===== src/rtl/fsm_transition_monitor.sv =====
// rtl/fsm_transition_monitor.sv - legal-transition, stall and alarm monitor for a 4-state control FSM
module fsm_transition_monitor #(
  parameter int         CNT_W      = 4,
  parameter int         DWELL_W    = 8,
  parameter int         STALL_LIM  = 16,
  parameter logic [3:0] STALL_MASK = 4'b1000
) (
  input  logic               clk,
  input  logic               rst,
  input  logic [1:0]         state_in,
  input  logic               alarm_clr,
  output logic               alarm,
  output logic               viol_pulse,
  output logic               stall,
  output logic [CNT_W-1:0]   viol_cnt,
  output logic [DWELL_W-1:0] dwell,
  output logic [1:0]         bad_from,
  output logic [1:0]         bad_to
);

  typedef enum logic [1:0] {
    MODE_ARM   = 2'b00,
    MODE_RUN   = 2'b01,
    MODE_ALARM = 2'b10
  } mode_e;

  localparam logic [CNT_W-1:0]   CNT_MAX   = '1;
  localparam logic [DWELL_W-1:0] DWELL_MAX = '1;
  localparam logic [DWELL_W-1:0] LIM       = DWELL_W'(STALL_LIM);

  mode_e              mode_q;
  logic [1:0]         prev_q;
  logic [DWELL_W-1:0] dwell_q, dwell_d;
  logic               stall_q, stall_d;
  logic               viol_pulse_q, viol_d;
  logic [CNT_W-1:0]   cnt_q;
  logic               cap_valid_q;
  logic [1:0]         bad_from_q, bad_to_q;
  logic               trigger;

  // Self-loops are always legal; S1 has no legal exit.
  function automatic logic is_legal(input logic [1:0] from, input logic [1:0] to);
    logic ok;
    ok = 1'b0;
    if (from == to) begin
      ok = 1'b1;
    end else begin
      case (from)
        2'b00:   ok = (to == 2'b01) || (to == 2'b10);
        2'b01:   ok = 1'b0;
        2'b10:   ok = (to == 2'b01) || (to == 2'b11);
        default: ok = (to == 2'b10);
      endcase
    end
    return ok;
  endfunction

  always_comb begin
    viol_d  = 1'b0;
    dwell_d = '0;
    if (mode_q == MODE_ARM) begin
      viol_d = (state_in != 2'b00);
    end else begin
      viol_d = !is_legal(prev_q, state_in);
      if (state_in == prev_q) begin
        dwell_d = (dwell_q == DWELL_MAX) ? dwell_q : dwell_q + 1'b1;
      end
    end
    stall_d = STALL_MASK[state_in] && (dwell_d >= LIM);
    trigger = viol_d || (stall_d && !stall_q);
  end

  always_ff @(posedge clk) begin
    if (!rst) begin
      mode_q       <= MODE_ARM;
      prev_q       <= 2'b00;
      dwell_q      <= '0;
      stall_q      <= 1'b0;
      viol_pulse_q <= 1'b0;
      cnt_q        <= '0;
      cap_valid_q  <= 1'b0;
      bad_from_q   <= 2'b00;
      bad_to_q     <= 2'b00;
    end else begin
      prev_q       <= state_in;
      dwell_q      <= dwell_d;
      stall_q      <= stall_d;
      viol_pulse_q <= viol_d;
      if (viol_d && (cnt_q != CNT_MAX)) begin
        cnt_q <= cnt_q + 1'b1;
      end

      case (mode_q)
        MODE_ARM:   mode_q <= trigger ? MODE_ALARM : MODE_RUN;
        MODE_RUN:   mode_q <= trigger ? MODE_ALARM : MODE_RUN;
        MODE_ALARM: mode_q <= (trigger || !alarm_clr) ? MODE_ALARM : MODE_RUN;
        default:    mode_q <= MODE_ARM;
      endcase

      // A violation on the clearing edge re-arms the capture with itself.
      if (viol_d && (alarm_clr || !cap_valid_q)) begin
        cap_valid_q <= 1'b1;
        bad_from_q  <= prev_q;
        bad_to_q    <= state_in;
      end else if (alarm_clr) begin
        cap_valid_q <= 1'b0;
        bad_from_q  <= 2'b00;
        bad_to_q    <= 2'b00;
      end
    end
  end

  assign alarm      = (mode_q == MODE_ALARM);
  assign viol_pulse = viol_pulse_q;
  assign stall      = stall_q;
  assign viol_cnt   = cnt_q;
  assign dwell      = dwell_q;
  assign bad_from   = bad_from_q;
  assign bad_to     = bad_to_q;

endmodule

===== config.mk =====
export PLATFORM = asap7
export DESIGN_NAME = fsm_transition_monitor
export DESIGN_NICKNAME = d
export VERILOG_FILES = /design/src/rtl/fsm_transition_monitor.sv
export SDC_FILE = /design/constraint.sdc
export NUM_CORES = 1
export LEC_CHECK = 0
export BUFFER_PORTS_ARGS = -buffer_cell BUFx2_ASAP7_75t_R
export CAP_MARGIN = 20
export CORE_ASPECT_RATIO = 1.75
export CORE_MARGIN = 1.2
export CORE_UTILIZATION = 45
export CORNER = BC
export CTS_BUF_LIST = BUFx4_ASAP7_75t_R BUFx8_ASAP7_75t_R BUFx16f_ASAP7_75t_R
export DETAILED_ROUTE_END_ITERATION = 10
export PLACE_DENSITY = 0.71
export SLEW_MARGIN = 20
export SYNTH_ARGS = -nofsm -noshare
export SYNTH_HDL_FRONTEND = slang
export SYNTH_SLANG_ARGS = --single-unit

===== constraint.sdc =====
# times in ps, capacitances in fF
create_clock -name clk -period 150 [get_ports clk]
set_input_delay 30 -clock clk [delete_from_list [all_inputs] [get_ports clk]]
set_output_delay 30 -clock clk [all_outputs]
set_load 5 [all_outputs]

Yosys cells after proc, flatten, opt, wreduce, memory -nomap -nowiden
Cells that the tools add are included. W data, S select, Z words.

Input bits: 5. Word-level logic and storage cells: 59. Bits in registers: 23. Output and inout port bits: 19.

Magnitude comparators: 2. Multiplexer cells: 17. Reductions and logical operators: 18. Add/sub/neg operators: 2. Equal/unequal tests: 11.

Operators with widths (number): $mux W8 (3); $mux W2 (5); $add A8 B1 Y8 const B (1); $eq A2 B2 Y1 const B (4); $eq A8 B8 Y1 const B (1); $ge A8 B5 Y1 const B (1); $eq A2 B1 Y1 const B (3); $mux W1 (6); $logic_or A1 B1 Y1 (5); $add A4 B1 Y4 const B (1); $eq A2 B2 Y1 (2); $logic_and A1 B1 Y1 (4); $logic_not A1 Y1 (4); $logic_not A2 Y1 (2); $ne A4 B4 Y1 const B (1); $pmux W2 S2 (1); $reduce_bool A2 Y1 (2); $lt A2 B3 Y1 const B (1); $pmux W1 S3 (1); $bmux W1 S2 (1); $reduce_or A2 Y1 (1).

Logic depth before layout (Yosys ltp)
Gate-level depths: netlist (run 1).

Depth in word-level cells: 11. Gate-level depth with buffers: 6. Depth with buffers taken out: 5.

Worst setup path before layout (run 1)
OpenSTA, ideal clock, no wires.

Kind: flip-flop to flip-flop. Start point: register prev_q[0]. End point: register bad_from_q[0] (netlist: bad_from[0]). Period minus slack after synthesis: 163.3 ps. Arrival: 148.2 ps. Stages on the path, launching flop included: 7. Path buffers: 1. Slack: -13.3 ps. Library setup time: 15.1 ps. Cells stage by stage: DFFHQNx1 > AND2x2 > OAI21x1 > AO31x2 > BUFx6f > AND3x1 > OA21x2.

Longest elaborated chain between the ends: 8. Elaborated cells between the ends (all ways): 12.

RTL lines: start: declaration (line 32) `logic [1:0] prev_q;`; start signal: assignment (line 85) `prev_q <= state_in;`; $eq A2 B2 Y1, or another cell as far along (line 48) `case (from)`; $pmux W1 S3 (line 48); $mux W1 (line 45) `if (from == to) begin`; $mux W1 (line 61) `if (mode_q == MODE_ARM) begin`; $logic_not A1 Y1 (line 64) `viol_d = !is_legal(prev_q, state_in);`; $mux W1 (line 61); $logic_and A1 B1 Y1 (line 101) `if (viol_d && (alarm_clr || !cap_valid_q)) begin`; $mux W2 / $reduce_bool A2 Y1 (equally long branches); end signal: assignment (line 103) `bad_from_q <= prev_q;`; end: declaration (line 38) `logic [1:0] bad_from_q, bad_to_q;`.

Parallel ways exist; a longest one is shown, timed or not. The select of a mux whose other input is x is not followed. A chain may end at the register's enable or synchronous reset.

Worst setup path after layout (run 1)
Start point: register mode_q[1]. End point: register cnt_q[1] (netlist: viol_cnt[1]).

Longest elaborated chain between the ends: 3.

RTL lines: start: declaration (line 31) `mode_e mode_q;`; start signal: assignment (line 94) `MODE_ARM: mode_q <= trigger ? MODE_ALARM : MODE_RUN;`; start signal: assignment (line 95) `MODE_RUN: mode_q <= trigger ? MODE_ALARM : MODE_RUN;`; start signal: assignment (line 96) `MODE_ALARM: mode_q <= (trigger || !alarm_clr) ? MODE_ALARM : MODE_RUN;`; $logic_not A2 Y1 (line 61); $mux W1 (line 61); $logic_and A1 B1 Y1 (line 89) `if (viol_d && (cnt_q != CNT_MAX)) begin`; end signal: assignment (line 90) `cnt_q <= cnt_q + 1'b1;`; end: declaration (line 36) `logic [CNT_W-1:0] cnt_q;`.

No other way between the ends.

==> results.cfg, run 1 <==
[route]
drt_iter0_markers = 19
routedWlPerCell_um = 1.40
wl_m3_um = 188
route.detailed.drc = 0
postRouteAntennaNets = 0
wl_m4_um = 16
wl_m2_um = 118
dr.pass1.iters = 2
vias = 1299
viasPerCell = 5.44
wirelength_um = 335

[yosys]
synthFlopType = DFFHQNx1
async_flop_share_pct = 0
synth_area_um2 = 16.1
ys_warn_count = 1
yosysTopAreaCell = DFFHQNx1
synth_top_area_share_pct = 41.8
synthTopCellsByArea = DFFHQNx1, INVx1, AND2x2
synth-seq-area-share_pct = 41.8
yosysMostFrequentCell = INVx1
synth_cells = 126
syn-num-nets = 131
ys_ff_latch = 23
synthDistinctLibCells = 31
syn_area_per_cell_um2 = 0.127
ys_top_cells_by_count = INVx1, DFFHQNx1, AND2x2

[grt]
grt_first_pass_wirelength_um = 562
grt_overflow = 0
grt_pass1_vias = 1332
grt_busiest_layer = M3
grt_max_degree = 15
use_m4_pct = 1.83
grt_use_m2_pct = 10.4
grt_use_m3_pct = 13.9
grtUsageTotal_pct = 5.92

[die]
die_h_um = 10.3
core_area_um2 = 33.5
die_x_um = 6.91
die_area_um2 = 71.2
initial_utilization_pct = 48.0
num_rows = 28
pin_count = 24

[sta]
fin_ws_ps = -14.7
finalCriticalPeriod_ps = 165
max_freq_mhz = 6070
finClkSkew_ps = 2.03
max_slew.worst_pin.slew_ps = 36.4
fin_crit_sh_pct = 110
slew_viol_final = 0
setup_viol = 17
max_slew_margin_pct = 88.6
fin_tns_setup_ps = -138
finalHoldViolCount = 0
rsz0062_at_grt = true

[run]
max_cap_violations = 0

[worst_setup_path]
startpoint_type = flop
cp.required_ps = 190
critPathCaptureType = flop
path_class = reg -> reg
cp_max_fo = 7
worstPathArrival_ps = 205

[clock_network]
cts_hold_buf = 0
clk_latency_ps = 40
cts-root-buf = BUFx4
path_clk_slew_ps = 19
cts_sinks = 23
cts_tree = done
cts_made_buffers = 3
cts_max_level = 1
clk_path_buf_depth = 2

[outcome]
outcome = finished, violations left
violations = negative setup slack

[finish]
antenna_cells = 0
layout.nets = 189
drive_gt1_share_pct = 56.3
finalNonFillerCells = 239
area_growth_syn_to_layout_pct = 48.0

[min_path]
worstHoldPathType = in -> reg

[power]
power.total_uw = 561
power_density_nw_per_um2 = 23600
irDropWorstVdd_mv = 9.03
power.leakage_nw = 17.1

[place]
dp_cells = 219
gp_congestion = 0.502
dp_hpwl_um = 248
io_buffer_count = 23
## worst paths after layout
| check | start | end | slack [ps] | cells past startpoint |
|---|---|---|---|---|
| setup / recovery | mode_q[1] | viol_cnt[1] | -15 | 6 |
| hold / removal | state_in[0] | prev_q[0] | 13 | 2 |
| setup reg to reg | mode_q[1] | viol_cnt[1] | -15 | 6 |
| hold reg to reg | bad_to[1] | bad_to[1] | 47 | 2 |
## cells in the final DEF (no fill, tap or decap), types with 2 or more instances in the layout
master,count
AO32x1,3
NAND2x2,2
AOI21x1,2
OR2x2,2
INVx2,9
BUFx2,13
OR3x1,4
BUFx3,32
BUFx6f,10
AOI211x1,3
AND2x2,8
AND3x1,5
BUFx4,3
OA21x2,7
OA211x2,7
INVx1,18
DFFHQNx1,23
AND2x4,3
AO21x1,7
NAND2x1,3
AO31x2,2
NOR2x1,4
## logic make-up after synthesis
logic type             Yosys count  synth area share, %
AND/OR/NAND/NOR                 39                 22.9
AO/OA/AOI/OAI                   32                 23.7
buffers and inverters           30                 9.45
flip-flops                      23                 41.8
XOR/XNOR                         2                 2.18
## area by class of cell
class | count | area [µm²]
fill | 172 | 9.71
multi-input combinational | 74 | 8.53
sequential | 23 | 6.71
timing repair buffer | 55 | 5.21
tap | 56 | 1.63
inverter | 27 | 1.33
clock buffer | 3 | 0.306
clock inverter | 1 | 0.0583
## through the flow
step	cell area (µm²)	setup slack [ps]	hold slack [ps]	utilization, %
3_5_place_dp	20.8	-18.8	41.6	62.1
6_report	23.8	-14.7	13.2	71.0
2_1_floorplan	16.3	-11.8	32.7	-
5_1_grt	23.8	-19.2	12.5	71.0
4_1_cts	23.2	-19.7	13.5	69.3
3_3_place_gp	20.8	-16.0	41.1	62.1
## state kept, by name (all words and copies together) (netlist names)
register / flops
viol_cnt: 4
prev_q: 2
stall: 1
bad_to: 2
bad_from: 2
cap_valid_q: 1
viol_pulse: 1
mode_q: 2
dwell: 8
## what timing repair did
action / CTS / global route
setup endpoints to repair: 22 / 26
pin swaps: 10 / 11
gates cloned: 1 / 0
hold endpoints to repair: 0 / 0
setup buffers: 11 / 4
resized for setup: 33 / 6
## routing by layer
| metal | part of all wire, % | up-vias |
|---|---|---|
| M1 | - | 535 |
| M2 | 35 | 708 |
| M3 | 56 | 42 |
| M4 | 4.8 | 14 |
| M5 | 3.3 | 0 |
| M6 | 0 | 0 |
| M7 | 0 | - |
## critical path, stage by stage (launching register included)
cell	delay (ps)
DFFHQNx1	43
BUFx3	17
NAND2x2	8
OR3x2	34
AND2x4	22
AO21x1	15
OA211x2	26
## report_power, final
group	switching (mW)	leakage (nW)	internal, mW
Sequential	0.00988	3.74	0.252
Clock	0.0732	0.261	0.0506
Combinational	0.0878	13.1	0.0878
Total	0.171	17.1	0.390
No activity file was read; power rests on OpenSTA's default activity.
==> run 2, diff against run 1 <==
Settings changed: SETUP_SLACK_MARGIN set to 10.0.
==> results.cfg, run 2 (synthesized netlist as in run 1, its figures left out) <==
[outcome]
outcome = finished, violations left
violations = negative setup slack

[sta]
finalCriticalPeriod_ps = 161
max_slew.worst_pin.slew_ps = 35.8
max_slew_margin_pct = 88.8
holdWs_ps = 11.9
fin_crit_sh_pct = 107
finClkSkew_ps = 2.33
slew_viol_final = 0
max_freq_mhz = 6220
finalHoldViolCount = 0
rsz0062_at_grt = true
fin_ws_ps = -10.7
setup_viol = 18

[route]
drt_iter0_markers = 14
wirelength_um = 355
dr.pass1.iters = 2
viasPerCell = 5.31
vias = 1334
routedWlPerCell_um = 1.41
route.detailed.drc = 0
postRouteAntennaNets = 0

[clock_network]
cts-root-buf = BUFx4
cts_hold_buf = 0
clk_latency_ps = 40
path_clk_slew_ps = 19
cts_max_level = 1
cts_made_buffers = 3
clk_path_buf_depth = 2
cts_sinks = 23
cts_tree = done

[die]
initial_utilization_pct = 48.0
die_h_um = 10.3
num_rows = 28
die_x_um = 6.91
core_area_um2 = 33.5
pin_count = 24
die_area_um2 = 71.2

[min_path]
worstHoldPathType = in -> reg

[finish]
final_common_cell = BUFx3
multiInputGateArea_um2 = 8.53
seq_area_um2 = 6.71
antenna_cells = 0
final_cell_mix = BUFx3, DFFHQNx1, INVx1
largest_register_ff_count = 8
drive_gt1_share_pct = 60.0
area_growth_syn_to_layout_pct = 56.8
fillers = 160
layout.nets = 201

[grt]
grt_pass1_vias = 1400
grt_first_pass_wirelength_um = 583
grt_overflow = 0
grt_max_degree = 15
grtUsageTotal_pct = 6.24

[worst_setup_path]
path_class = reg -> out
startpoint_type = flop
cp.required_ps = 120
worstPathArrival_ps = 131
cp_max_fo = 2
critPathCaptureType = output port

[place]
gp_congestion = 0.508
io_buffer_count = 23
dp_hpwl_um = 248
preCtsSetupSlack_ps = -17.8

[power]
power.leakage_nw = 18.8
power.total_uw = 594
irDropWorstVdd_mv = 8.10
power_density_nw_per_um2 = 23600

[run]
max_cap_violations = 0
==> run 2: changes by cell type in the layout (fill, tap and decap cells not counted) <==
cell	previous run	this run
BUFx2	13	8
BUFx3	32	45
BUFx4	3	4
BUFx4f	0	1
BUFx6f	10	13
INVx1	18	16
INVx2	9	10
==> run 2: worst max-delay path, stage by stage (launching register included) <==
cell and delay, ps:
DFFHQNx1 40, BUFx3 17, INVx2 6, AND2x4 14, BUFx6f 13
==> run 2: layout make-up <==
type	count	area share (%)
multi-input cells	74	33.9
flip-flops and latches	23	26.7
repair buffers	67	26.0
well taps	56	6.49
inverters	27	5.39
clock buffers	4	1.62
==> run 2: what timing repair did <==
| action | 4_1_cts | 5_1_grt |
|---|---|---|
| setup endpoints to repair | 31 | 35 |
| pin swaps | 8 | 6 |
| cloned | 1 | 0 |
| setup buffers | 16 | 10 |
| resized for setup | 48 | 6 |
| endpoints found under the hold margin | 0 | 0 |
==> run 2: worst paths after layout <==
kind | start | end | slack [ps] | cells past startpoint
max | mode_q[1] | alarm | -11 | 4
min | state_in[0] | prev_q[0] | 12 | 2
max reg2reg | prev_q[0] | viol_cnt[3] | -10 | 5
min reg2reg | bad_to[0] | bad_to[0] | 47 | 2
==> run 2: power by group <==
| group | total (mW) | switching (mW) | internal [mW] |
|---|---|---|---|
| Sequential | 0.262 | 0.00961 | 0.252 |
| Combinational | 0.198 | 0.0930 | 0.105 |
| Clock | 0.135 | 0.0710 | 0.0640 |
| Total | 0.594 | 0.174 | 0.421 |
==> run 2: metrics by stage <==
| step | setup TNS [ps] | instance area (µm²) | cells | util, % |
|---|---|---|---|---|
| global route | -188 | 25.2 | 251 | 75.2 |
| floorplan | -83.6 | 16.3 | 126 | - |
| global placement | -136 | 20.9 | 220 | 62.3 |
| CTS | -82.9 | 24.1 | 241 | 72.0 |
| detailed placement | -153 | 20.9 | 220 | 62.3 |
| finish | -105 | 25.2 | 251 | 75.2 |
==> run 2: routing by layer <==
| metal | routed length, µm | part of all wire [%] | global-route usage, % |
|---|---|---|---|
| M3 | 205 | 58 | 15.2 |
| M2 | 117 | 33 | 10.0 |
| M5 | 13 | 3.7 | 2.52 |
| M7 | 0 | 0 | 0 |
| M6 | 0 | 0 | 0 |
| M4 | 19 | 5.4 | 1.89 |
